$ cat src/rtl/mc_pkg.sv
// Shared encodings for the multicycle MIPS controller: states, opcodes, funct codes,
// ALU operations and datapath mux selects, plus the per-state Moore control table.
package mc_pkg;

  typedef enum logic [3:0] {
    S_FETCH, S_DECODE, S_MEMADR, S_MEMRD, S_MEMWB, S_MEMWR,
    S_RTYPEEX, S_RTYPEWB, S_BEQEX, S_ADDIEX, S_ADDIWB, S_JEX
  } state_t;

  localparam logic [5:0] OP_RTYPE = 6'b000000;
  localparam logic [5:0] OP_LW    = 6'b100011;
  localparam logic [5:0] OP_SW    = 6'b101011;
  localparam logic [5:0] OP_BEQ   = 6'b000100;
  localparam logic [5:0] OP_BNE   = 6'b000101;
  localparam logic [5:0] OP_ADDI  = 6'b001000;
  localparam logic [5:0] OP_J     = 6'b000010;

  localparam logic [5:0] FN_ADD = 6'b100000;
  localparam logic [5:0] FN_SUB = 6'b100010;
  localparam logic [5:0] FN_AND = 6'b100100;
  localparam logic [5:0] FN_OR  = 6'b100101;
  localparam logic [5:0] FN_SLT = 6'b101010;

  localparam logic [2:0] ALU_ADD  = 3'b010;
  localparam logic [2:0] ALU_SUB  = 3'b110;
  localparam logic [2:0] ALU_AND  = 3'b000;
  localparam logic [2:0] ALU_OR   = 3'b001;
  localparam logic [2:0] ALU_SLT  = 3'b111;
  localparam logic [2:0] ALU_IDLE = 3'b000;

  localparam logic [1:0] SRCB_REG   = 2'b00;
  localparam logic [1:0] SRCB_FOUR  = 2'b01;
  localparam logic [1:0] SRCB_IMM   = 2'b10;
  localparam logic [1:0] SRCB_IMMSH = 2'b11;

  localparam logic [1:0] PCSRC_ALU    = 2'b00;
  localparam logic [1:0] PCSRC_ALUOUT = 2'b01;
  localparam logic [1:0] PCSRC_JUMP   = 2'b10;

  typedef enum logic [1:0] {ALUOP_NONE, ALUOP_ADD, ALUOP_SUB, ALUOP_FUNCT} aluop_t;

  typedef struct packed {
    logic       iord;
    logic       memwrite;
    logic       regdst;
    logic       memtoreg;
    logic       regwrite;
    logic       alusrca;
    logic [1:0] alusrcb;
    logic [1:0] pcsrc;
    aluop_t     aluop;
  } ctrl_t;

  // Moore outputs of each state; anything not set here stays 0.
  function automatic ctrl_t state_ctrl(state_t s);
    ctrl_t c;
    c = '0;
    case (s)
      S_FETCH:   begin c.alusrcb = SRCB_FOUR;  c.aluop = ALUOP_ADD; end
      S_DECODE:  begin c.alusrcb = SRCB_IMMSH; c.aluop = ALUOP_ADD; end
      S_MEMADR:  begin c.alusrca = 1'b1; c.alusrcb = SRCB_IMM; c.aluop = ALUOP_ADD; end
      S_MEMRD:   c.iord = 1'b1;
      S_MEMWB:   begin c.regwrite = 1'b1; c.memtoreg = 1'b1; end
      S_MEMWR:   begin c.iord = 1'b1; c.memwrite = 1'b1; end
      S_RTYPEEX: begin c.alusrca = 1'b1; c.aluop = ALUOP_FUNCT; end
      S_RTYPEWB: begin c.regwrite = 1'b1; c.regdst = 1'b1; end
      S_BEQEX:   begin c.alusrca = 1'b1; c.aluop = ALUOP_SUB; c.pcsrc = PCSRC_ALUOUT; end
      S_ADDIEX:  begin c.alusrca = 1'b1; c.alusrcb = SRCB_IMM; c.aluop = ALUOP_ADD; end
      S_ADDIWB:  c.regwrite = 1'b1;
      S_JEX:     c.pcsrc = PCSRC_JUMP;
      default:   c = '0;
    endcase
    return c;
  endfunction

endpackage

$ cat src/rtl/mc_aludec.sv
// ALU decoder: maps the controller's ALU operation class and the R-type funct field
// to an ALU control code, flagging funct values the ALU does not implement.
module mc_aludec
  import mc_pkg::*;
(
  input  aluop_t      aluop,
  input  logic [5:0]  funct,
  output logic [2:0]  alucontrol,
  output logic        funct_illegal
);

  // NOTE: every output gets a default before the case so no latch is inferred.
  always_comb begin
    alucontrol    = ALU_IDLE;
    funct_illegal = 1'b0;
    case (aluop)
      ALUOP_ADD: alucontrol = ALU_ADD;
      ALUOP_SUB: alucontrol = ALU_SUB;
      ALUOP_FUNCT: begin
        case (funct)
          FN_ADD:  alucontrol = ALU_ADD;
          FN_SUB:  alucontrol = ALU_SUB;
          FN_AND:  alucontrol = ALU_AND;
          FN_OR:   alucontrol = ALU_OR;
          FN_SLT:  alucontrol = ALU_SLT;
          default: begin
            alucontrol    = ALU_ADD;
            funct_illegal = 1'b1;
          end
        endcase
      end
      default: alucontrol = ALU_IDLE;
    endcase
  end

endmodule

$ cat src/rtl/mc_controller.sv
// Multicycle MIPS control FSM (lw/sw/R-type/beq/addi/j). Defining MC_CONTROLLER_BNE_EN
// adds bne, executed in BEQEX with the branch condition inverted.
module mc_controller
  import mc_pkg::*;
(
  input  logic       clk,
  input  logic       reset,
  input  logic [5:0] op,
  input  logic [5:0] funct,
  input  logic       zero,
  input  logic       memready,
  output logic       pcen,
  output logic       iord,
  output logic       memwrite,
  output logic       irwrite,
  output logic       regdst,
  output logic       memtoreg,
  output logic       regwrite,
  output logic       alusrca,
  output logic [1:0] alusrcb,
  output logic [1:0] pcsrc,
  output logic [2:0] alucontrol,
  output logic       illegal
);

  state_t state;
  state_t state_nxt;
  ctrl_t  ctrl;
  logic   is_bne;
  logic   op_supported;
  logic   funct_illegal;

`ifdef MC_CONTROLLER_BNE_EN
  assign is_bne = (op == OP_BNE);
`else
  assign is_bne = 1'b0;
`endif

  always_comb begin
    case (op)
      OP_LW, OP_SW, OP_RTYPE, OP_BEQ, OP_ADDI, OP_J: op_supported = 1'b1;
      default:                                       op_supported = is_bne;
    endcase
  end

  always_comb begin
    state_nxt = state;
    case (state)
      S_FETCH:   if (memready) state_nxt = S_DECODE;
      S_DECODE: begin
        case (op)
          OP_LW, OP_SW: state_nxt = S_MEMADR;
          OP_RTYPE:     state_nxt = S_RTYPEEX;
          OP_BEQ:       state_nxt = S_BEQEX;
          OP_ADDI:      state_nxt = S_ADDIEX;
          OP_J:         state_nxt = S_JEX;
          default:      state_nxt = is_bne ? S_BEQEX : S_FETCH;
        endcase
      end
      S_MEMADR:  state_nxt = (op == OP_LW) ? S_MEMRD : S_MEMWR;
      S_MEMRD:   if (memready) state_nxt = S_MEMWB;
      S_MEMWR:   if (memready) state_nxt = S_FETCH;
      S_RTYPEEX: state_nxt = S_RTYPEWB;
      S_ADDIEX:  state_nxt = S_ADDIWB;
      default:   state_nxt = S_FETCH;
    endcase
  end

  // The Moore outputs are registered alongside the state so they leave flops directly.
  // NOTE: sequential state uses non-blocking assignments; the asynchronous reset
  // branch drops write strobes the instant reset rises.
  always_ff @(posedge clk or posedge reset) begin
    if (reset) begin
      state <= S_FETCH;
      ctrl  <= state_ctrl(S_FETCH);
    end else begin
      state <= state_nxt;
      ctrl  <= state_ctrl(state_nxt);
    end
  end

  assign iord     = ctrl.iord;
  assign memwrite = ctrl.memwrite;
  assign regdst   = ctrl.regdst;
  assign memtoreg = ctrl.memtoreg;
  assign regwrite = ctrl.regwrite;
  assign alusrca  = ctrl.alusrca;
  assign alusrcb  = ctrl.alusrcb;
  assign pcsrc    = ctrl.pcsrc;

  mc_aludec u_aludec (
    .aluop         (ctrl.aluop),
    .funct         (funct),
    .alucontrol    (alucontrol),
    .funct_illegal (funct_illegal)
  );

  // Gated enables follow memready/zero within the cycle; reset masks them outright.
  always_comb begin
    pcen    = 1'b0;
    irwrite = 1'b0;
    case (state)
      S_FETCH: begin
        pcen    = memready;
        irwrite = memready;
      end
      S_BEQEX: pcen = is_bne ? ~zero : zero;
      S_JEX:   pcen = 1'b1;
      default: ;
    endcase
    if (reset) begin
      pcen    = 1'b0;
      irwrite = 1'b0;
    end
  end

  assign illegal = ((state == S_DECODE) && !op_supported) ||
                   ((state == S_RTYPEEX) && funct_illegal);

endmodule

$ cat config.mk
export PLATFORM = ihp-sg13g2
export DESIGN_NAME = mc_controller
export DESIGN_NICKNAME = d
export VERILOG_FILES = /design/src/rtl/mc_pkg.sv /design/src/rtl/mc_aludec.sv /design/src/rtl/mc_controller.sv
export SDC_FILE = /design/constraint.sdc
export NUM_CORES = 1
export LEC_CHECK = 0
export BUFFER_PORTS_ARGS = -buffer_cell sg13g2_buf_4
export CORE_AREA = 24 24 87 90
export DETAILED_ROUTE_END_ITERATION = 12
export DIE_AREA = 0 0 111 114
export GPL_TIMING_DRIVEN = 0
export PLACE_DENSITY = 0.72
export SLEW_MARGIN = 0
export SYNTH_ARGS = -nofsm -noshare
export SYNTH_HDL_FRONTEND = slang
export SYNTH_SLANG_ARGS = --single-unit
$ cat constraint.sdc
create_clock -name clk -period 1.51 [get_ports clk]
set_input_delay 0.2265 -clock clk [delete_from_list [all_inputs] [get_ports clk]]
set_output_delay 0.2265 -clock clk [all_outputs]
set_load 0.01 [all_outputs]
==> impl_metrics.toml, run 1 <==
[run_status]
status = "finished, final reports clean"

[clock_network]
cts_buffers = 5
insertion_delay_ps = 190
cts.sinks = 16
htreeDepth = 2
clk_path_buf_depth = 2
root_buffer = "buf_2"
clkTransAtPathRegs_ps = 60
cts_tree = "done"

[worst_setup_path]
end_kind = "primary output"
crit_fanout = 8
cp.required_ps = 1280
worstSetupPathType = "reg2out"
arrival_ps = 1160
start_kind = "register"

[sta]
slew_violations = 0
fmax_mhz = 718.9
finalCritPeriodShare_pct = 92.12
finalSetupTns_ps = 0
tightest_slew_ps = 279.3
fin_ws_ps = 119.0
hold_violations = 0
rsz0062_at_grt = "no"
drv_fanout = 0
post-route-min-period_ps = 1391
relSlewSlack_pct = 88.86
setup_viol = 0
clock-skew-final_ps = 11.48

[power_and_ir_drop]
p_switching_mw = 0.2289
combPwrFrac_pct = 24.8
power_density_nw_per_um2 = 440.1
p_int_mw = 0.8243
clockPowerShare_pct = 15.2
vdd_drop_max_mv = 4.809
swShare_pct = 21.73
pwr-share-seq_pct = 59.9
leakagePower_nw = 102.6

[grt]
antenna_found_initial = 0
grt_util_metal4_pct = 0
grt_pass1_wl_um = 5983
top_usage_layer = "Metal2"
grt_use_total_pct = 4.437
overflow = 0
grtUsagemetal3_pct = 6.110
use_metal2_pct = 12.53
grt_pass1_vias = 917
grt_start_max_net_pins = 9

[die]
core_um2 = 3803
rows = 16
io_pins = 32
initial_utilization_pct = 47.19
die_w_um = 111
tapCellCount = 0
dieArea_um2 = 12650
fp.dieH_um = 114

[final_layout]
fillerInstances = 212
nNetsFinal = 184
antenna_cells = 0
regArea_um2 = 783.8
drive_gt1_share_pct = 30.72
multiInputGateArea_um2 = 887.2
final_cell_mix = "buf_4, dfrbpq_1, buf_1"
syn_to_final_growth_pct = 33.37
final_common_cell = "buf_4"

[detailed_routing]
firstDrtPassIters = 4
vias = 917
postRouteAntennaNets = 0
routed_wirelength_um = 3917
vias_per_cell = 5.524
drc = 0
initialDrtViolationCount = 76
wl_per_cell_um = 23.60

[yosys]
synth.avg_cell_area_um2 = 15.08
synth.distinct_cells = 28
synth_nets = 135
ys_warn_count = 1
synth_seq_cells = 16
ys_seq_area_share_pct = 43.68
syn_inst = 119
netlist_area_um2 = 1794

[min_path]
min_path_type = "in2reg"

[placed_design]
place_congestion = 0.5021
post-place-ws_ps = 106.8
numPortBuffers = 31
post-dp-hpwl_um = 3235

[flow_run]
max-cap-violations = 0
worst max-delay path, stage by stage, from the launching register on:
cell	delay (ps)
dfrbpq_1	190
buf_8	80
buf_2	110
nand2b_2	130
nor3_2	140
nand4_1	150
o21ai_1	70
buf_4	120
repair_timing:
action / in CTS / in global routing
setup endpoints to repair: 2 / 5
pin swaps: 0 / 2
resized for setup: 2 / 2
setup buffers: 0 / 4
cloned: 0 / 0
hold buffers: 0 / 0
state kept, by name, indices dropped and copies added (netlist names):
name,flops
alusrcb,2
pcsrc,2
regdst,1
iord,1
memwrite,1
memtoreg,1
ctrl,2
regwrite,1
state,4
alusrca,1
cell usage after synthesis:
library cell	instances	area share, %
and2_1	6	3.0
a21oi_1	5	2.5
nand2_1	7	2.8
nand2b_1	4	2.0
or2_1	5	2.5
a22oi_1	3	1.8
and3_1	1	0.71
a221oi_1	2	1.6
xnor2_1	1	0.81
nand4_1	1	0.61
nor3_1	5	2.5
or3_1	2	1.4
buf_8	1	1.3
nand3_1	2	1.0
buf_4	2	1.6
nor2b_1	8	4.0
nor4_2	3	3.6
inv_1	11	3.3
nor4_1	2	1.2
buf_1	4	1.6
a21o_1	5	3.5
nand2b_2	2	1.6
nor2_1	9	3.6
nor3_2	1	0.91
nor2b_2	1	0.71
dfrbpq_1	16	44
o21ai_1	8	4.0
or4_1	2	1.6
final cells by class:
type	count	area share (%)
inverters	11	2.502
flip-flops and latches	16	32.75
repair buffers	42	22.37
clock buffers	5	1.895
multi-input cells	85	37.07
plain buffers	7	3.412
routing by layer:
layer	vias up	wire, um
Metal5	-	0
Metal4	0	50
Metal3	8	1523
Metal2	399	2344
Metal1	510	-
power by group through the flow:
stage	combinational, mW	sequential [mW]	clock (mW)
2_1_floorplan	0.144	0.640	0
3_3_place_gp	0.244	0.641	0
3_5_place_dp	0.257	0.640	0
4_1_cts	0.262	0.631	0.168
5_1_grt	0.287	0.632	0.185
6_report	0.262	0.631	0.160
stage by stage:
step / hold WS [ps] / util (%) / instance area (um2) / total power, mW / std cells
finish: 189.1 / 62.93 / 2393 / 1.053 / 166
global route: 172.5 / 62.93 / 2393 / 1.104 / 166
CTS: 177.0 / 62.02 / 2359 / 1.062 / 162
detailed placement: 382.8 / 60.35 / 2295 / 0.8976 / 157
global placement: 390.1 / 59.02 / 2244 / 0.8850 / 150
floorplan: 301.4 / - / 1794 / 0.7845 / 119
cell families after synthesis:
family	share of synthesized area, %
compound gates	13.54
buf+inv	7.887
xor+xnor	0.8089
simple gates	34.08
flops	43.68
worst paths after layout:
path	start	cells past startpoint	endpoint	slack, ps
setup / recovery	state[3]$_DFF_PP0_	7	illegal	120
hold / removal	op[2]	2	pcsrc[0]$_DFF_PP0_	190
setup reg to reg	state[2]$_DFF_PP0_	9	alusrca$_DFF_PP0_	140
hold reg to reg	state[1]$_DFF_PP0_	2	alusrcb[0]$_DFF_PP1_	370
max in group asynchronous	reset	4	alusrca$_DFF_PP0_	810
min in group asynchronous	reset	3	regwrite$_DFF_PP0_	410
Note: power is estimated with default switching activity, not from simulation.
==> run 2, diff against run 1 <==
- clock period: 1.51 -> 1.7 ns (I/O delays scaled with it)
==> run 2 against run 1 <==
Against the previous run:
- register-to-register slack better by 120 ps
- global-route usage barely moved
- cell area is 1.9% lower
- via count fell by 0.55%
- final cell count down 2.4%
- clock power decreased by 11%
- count of clock-buffer cells in the layout did not move
- worst setup slack gained 33 ps
- largest cell class unchanged
- sequential power shrank 11%
- critical path type unchanged
- die area did not move
- routed wire length fell by 2.0%
- hold slack improved by 32 ps
==> impl_metrics.toml, run 2 (synthesis gave the netlist of run 1 again) <==
[clock_network]
cts.sinks = 16
cts_buffers = 5
insertion_delay_ps = 190
cts_tree = "done"
clk_path_buf_depth = 2
postCtsSetupRepairBufs = 0
root_buffer = "buf_2"
clkTransAtPathRegs_ps = 60
htreeDepth = 2

[power_and_ir_drop]
power_density_nw_per_um2 = 396.7
vdd_drop_max_mv = 8.398
p_int_mw = 0.7291
p_switching_mw = 0.2021
clockPowerShare_pct = 15.3
pwr-share-seq_pct = 60.2
combPwrFrac_pct = 24.5
leakagePower_nw = 104.6
swShare_pct = 21.70

[sta]
drv_fanout = 0
whs_ps = 221.4
hold_violations = 0
finalCritPeriodShare_pct = 91.04
setup_viol = 0
rsz0062_at_grt = "no"
tightest_slew_ps = 389.6
relSlewSlack_pct = 84.46
slew_violations = 0
clock-skew-final_ps = 10.64
post-route-min-period_ps = 1548
finalSetupTns_ps = 0
fmax_mhz = 646.2

[detailed_routing]
metal2Wirelength_um = 2297
route.metal4.wl_um = 30
vias_per_cell = 5.630
firstDrtPassIters = 4
wl_per_cell_um = 23.69
routed_wirelength_um = 3838
highest_layer = "Metal4"
postRouteAntennaNets = 0
wl_metal3_um = 1510
initialDrtViolationCount = 60
drc = 0
vias = 912

[worst_setup_path]
worstSetupPathType = "reg2out"
reg2reg_depth = 8
r2r-start = "state[3]$_DFF_PP0_"
cp.required_ps = 1440
end_kind = "primary output"
worst_r2r_endpoint = "alusrca$_DFF_PP0_"
crit_chain = "buf_8, buf_1, or2_1, nor4_1, and2_1, buf_4"
start_kind = "register"
cp_slowest_stage_delay_ps = 290
path_depth = 6
cp.buffers_inverters = 3
critPathTopFamily = "simple AND/OR/NAND/NOR gates"
r2r_slack_ps = 260
crit_fanout = 8
slowest_stage = "nor4_1"
arrival_ps = 1290

[final_layout]
final_common_cell = "buf_4"
largest_reg_flops = 4
drive_gt1_share_pct = 29.01
final_cell_mix = "buf_4, dfrbpq_1, inv_1, buf_1, nor2_1"
top_register = "state"
antenna_cells = 0
stdcell_area_um2 = 2348
nNetsFinal = 180
postLayoutCoreUtil_pct = 61.74
fillerInstances = 217
syn_to_final_growth_pct = 30.84

[run_status]
status = "finished, final reports clean"

[grt]
antenna_found_initial = 0
overflow = 0
grt_pass1_wl_um = 5940
grt_use_total_pct = 4.412
grt_start_max_net_pins = 9
grt_pass1_vias = 906

[min_path]
hold-path-cell-count = 2
hp-start = "op[2]"
whs_endpoint = "pcsrc[0]$_DFF_PP0_"
min_path_type = "in2reg"

[die]
rows = 16
io_pins = 32
core_um2 = 3803
fp.dieH_um = 114
die_w_um = 111
dieArea_um2 = 12650
initial_utilization_pct = 47.19
tapCellCount = 0

[placed_design]
post-dp-hpwl_um = 3235
numPortBuffers = 31
place_area_um2 = 2295
place_congestion = 0.5021

[flow_run]
max-cap-violations = 0
[run 2: changes by cell type in the layout (fill, tap and decap cells not counted)]
cell | before | now
nor4_1 | 1 | 2
buf_1 | 12 | 11
buf_2 | 8 | 5
nor4_2 | 4 | 3
[run 2: metrics by stage]
| stage | total power, mW | worst slack, ps | std cells |
|---|---|---|---|
| 6_report | 0.9314 | 152.4 | 162 |
| 5_1_grt | 0.9746 | 21.89 | 162 |
| 4_1_cts | 0.9400 | 74.29 | 162 |
| 3_5_place_dp | 0.7973 | 285.7 | 157 |
| 3_3_place_gp | 0.7861 | 371.8 | 150 |
| 2_1_floorplan | 0.6968 | 549.9 | 119 |
[run 2: cell type report]
class | instances | area (um2) | area share [%]
multi-input combinational | 85 | 876.4 | 37.33
buffer | 7 | 81.65 | 3.478
sequential | 16 | 783.8 | 33.38
clock buffer | 5 | 45.36 | 1.932
inverter | 11 | 59.88 | 2.550
timing repair buffer | 38 | 500.8 | 21.33
[run 2: power by group through the flow]
| stage | Combinational, mW | Sequential [mW] | Clock (mW) |
|---|---|---|---|
| 4_1_cts | 0.230 | 0.560 | 0.150 |
| 2_1_floorplan | 0.128 | 0.569 | 0 |
| 3_5_place_dp | 0.229 | 0.569 | 0 |
| 6_report | 0.229 | 0.560 | 0.142 |
| 3_3_place_gp | 0.216 | 0.570 | 0 |
| 5_1_grt | 0.249 | 0.561 | 0.164 |
[run 2: routing by layer]
metal   up-vias  global-route usage (%)
Metal1      501                       -
Metal2      399                   12.50
Metal3       12                   6.053
Metal4        0                       0
Metal5        -                       0
[run 2: how the worst max path moves through the flow]
stage	to	from
global placement	iord$_DFF_PP0_	op[2]
global route	irwrite	state[3]$_DFF_PP0_
finish	irwrite	state[3]$_DFF_PP0_
detailed placement	illegal	state[3]$_DFF_PP0_
CTS	illegal	state[3]$_DFF_PP0_
floorplan	ctrl[0]$_DFF_PP1_	op[4]
[run 2: repair_timing]
item	in CTS	in global routing
resized for setup	0	1
endpoints found under the hold margin	0	0
endpoints found under the setup margin	0	1
hold buffers	0	0
==> run 3, diff against run 2 <==
- PLACE_DENSITY: 0.72 -> not set
- PLACE_DENSITY_LB_ADDON: not set -> 0.05
==> run 3 against run 2 <==
Against the previous run:
- maximum frequency up 2.0%
- sequential share of layout area up 0.10 points
- clock skew down 7.2 ps
- sequential power about the same
- hold slack better by 13 ps
- count of clock-buffer cells in the layout unchanged
- core utilization down 0.19 points
==> impl_metrics.toml, run 3 (synthesis gave the netlist of run 1 again) <==
[clock_network]
cts_tree = "done"
postCtsSetupRepairBufs = 0
cts_buffers = 5
htreeDepth = 2
root_buffer = "buf_2"
clk_path_buf_depth = 2
insertion_delay_ps = 180
cts.sinks = 16
clkTransAtPathRegs_ps = 50

[worst_setup_path]
r2r_slack_ps = 300
end_kind = "primary output"
crit_fanout = 8
worst_r2r_endpoint = "alusrca$_DFF_PP0_"
cp.required_ps = 1440
start_kind = "register"
reg2reg_depth = 8
arrival_ps = 1260
r2r-start = "state[3]$_DFF_PP0_"
worstSetupPathType = "reg2out"

[final_layout]
antenna_cells = 0
largest_reg_flops = 4
postLayoutCoreUtil_pct = 61.55
syn_to_final_growth_pct = 30.43
final_common_cell = "buf_4"
fillerInstances = 212
top_register = "state"
final_cell_mix = "buf_4, dfrbpq_1, inv_1"
drive_gt1_share_pct = 29.19
nNetsFinal = 179

[detailed_routing]
initialDrtViolationCount = 57
wl_metal3_um = 1507
postRouteAntennaNets = 0
routed_wirelength_um = 3630
route.metal4.wl_um = 33
vias_per_cell = 5.714
drc = 0
wl_per_cell_um = 22.55
metal2Wirelength_um = 2088
firstDrtPassIters = 4
vias = 920

[min_path]
hp-start = "op[2]"
hold-path-cell-count = 2
min_path_type = "in2reg"
whs_endpoint = "pcsrc[0]$_DFF_PP0_"

[sta]
relSlewSlack_pct = 85.82
hold_violations = 0
setup_viol = 0
drv_fanout = 0
tightest_slew_ps = 355.5
finalSetupTns_ps = 0
rsz0062_at_grt = "no"
whs_ps = 233.9
finalCritPeriodShare_pct = 89.26
slew_violations = 0
post-route-min-period_ps = 1518
fmax_mhz = 659.0
clock-skew-final_ps = 3.392

[placed_design]
numPortBuffers = 31
place_congestion = 0.4978
post-dp-hpwl_um = 3112

[die]
io_pins = 32
die_w_um = 111
core_um2 = 3803
fp.dieH_um = 114
dieArea_um2 = 12650
rows = 16
initial_utilization_pct = 47.19
tapCellCount = 0

[grt]
antenna_found_initial = 0
grt_use_total_pct = 4.388
grt_start_max_net_pins = 9
overflow = 0
grt_pass1_wl_um = 6026
grt_pass1_vias = 959

[power_and_ir_drop]
power_mw = 0.9176
power_density_nw_per_um2 = 392.0
leakagePower_nw = 106.0
vdd_drop_max_mv = 3.929

[run_status]
status = "finished, final reports clean"

[flow_run]
max-cap-violations = 0
-- run 3: cell types whose count changed in the layout (fill, tap and decap cells not counted) --
cell	change
buf_1	-1
-- run 3: how the worst max path moves through the flow --
stage / depth (start not counted) / end / slack (ps) / startpoint
6_report: 6 / irwrite / 180 / state[3]$_DFF_PP0_
5_1_grt: 6 / irwrite / 40 / state[3]$_DFF_PP0_
4_1_cts: 7 / illegal / 110 / state[3]$_DFF_PP0_
3_5_place_dp: 8 / alusrca$_DFF_PP0_ / 280 / state[3]$_DFF_PP0_
3_3_place_gp: 8 / ctrl[0]$_DFF_PP1_ / 370 / op[4]
2_1_floorplan: 7 / ctrl[0]$_DFF_PP1_ / 550 / op[4]
-- run 3: what timing repair did --
item,in CTS,in global routing
resized for setup,0,1
setup endpoints to repair,0,1
hold buffers,0,0
endpoints found under the hold margin,0,0
-- run 3: power breakdown --
group,internal [mW],switching [mW],total [mW]
clock network,0.0580,0.0746,0.133
logic,0.118,0.106,0.224
registers,0.554,0.00726,0.561
total,0.729,0.188,0.918
-- run 3: per-layer routing --
layer | GRT usage (%) | part of all wire [%] | vias to the layer above
Metal1 | - | - | 503
Metal2 | 11.65 | 58 | 411
Metal3 | 6.593 | 42 | 6
Metal4 | 0 | 0.91 | 0
Metal5 | 0 | 0 | -
-- run 3: layout make-up --
| type | instances | area [um2] | area share (%) |
|---|---|---|---|
| Sequential cell | 16 | 783.8 | 33.49 |
| Buffer | 7 | 81.65 | 3.488 |
| Clock buffer | 5 | 45.36 | 1.938 |
| Timing Repair Buffer | 37 | 493.5 | 21.09 |
| Inverter | 11 | 59.88 | 2.558 |
| Multi-Input combinational cell | 85 | 876.4 | 37.44 |
-- run 3: worst max-delay path, cell delays in order, from the launching register on --
cell,delay [ps]
dfrbpq_1,190
buf_8,80
buf_1,120
or2_1,150
nor4_1,290
and2_1,170
buf_4,90
-- run 3: stage by stage --
stage / instance area, um2 / setup WS (ps) / cells
finish: 2341 / 182.5 / 161
global route: 2341 / 39.07 / 161
CTS: 2333 / 114.2 / 161
detailed placement: 2288 / 280.4 / 156
global placement: 2244 / 371.1 / 150
floorplan: 1794 / 549.9 / 119
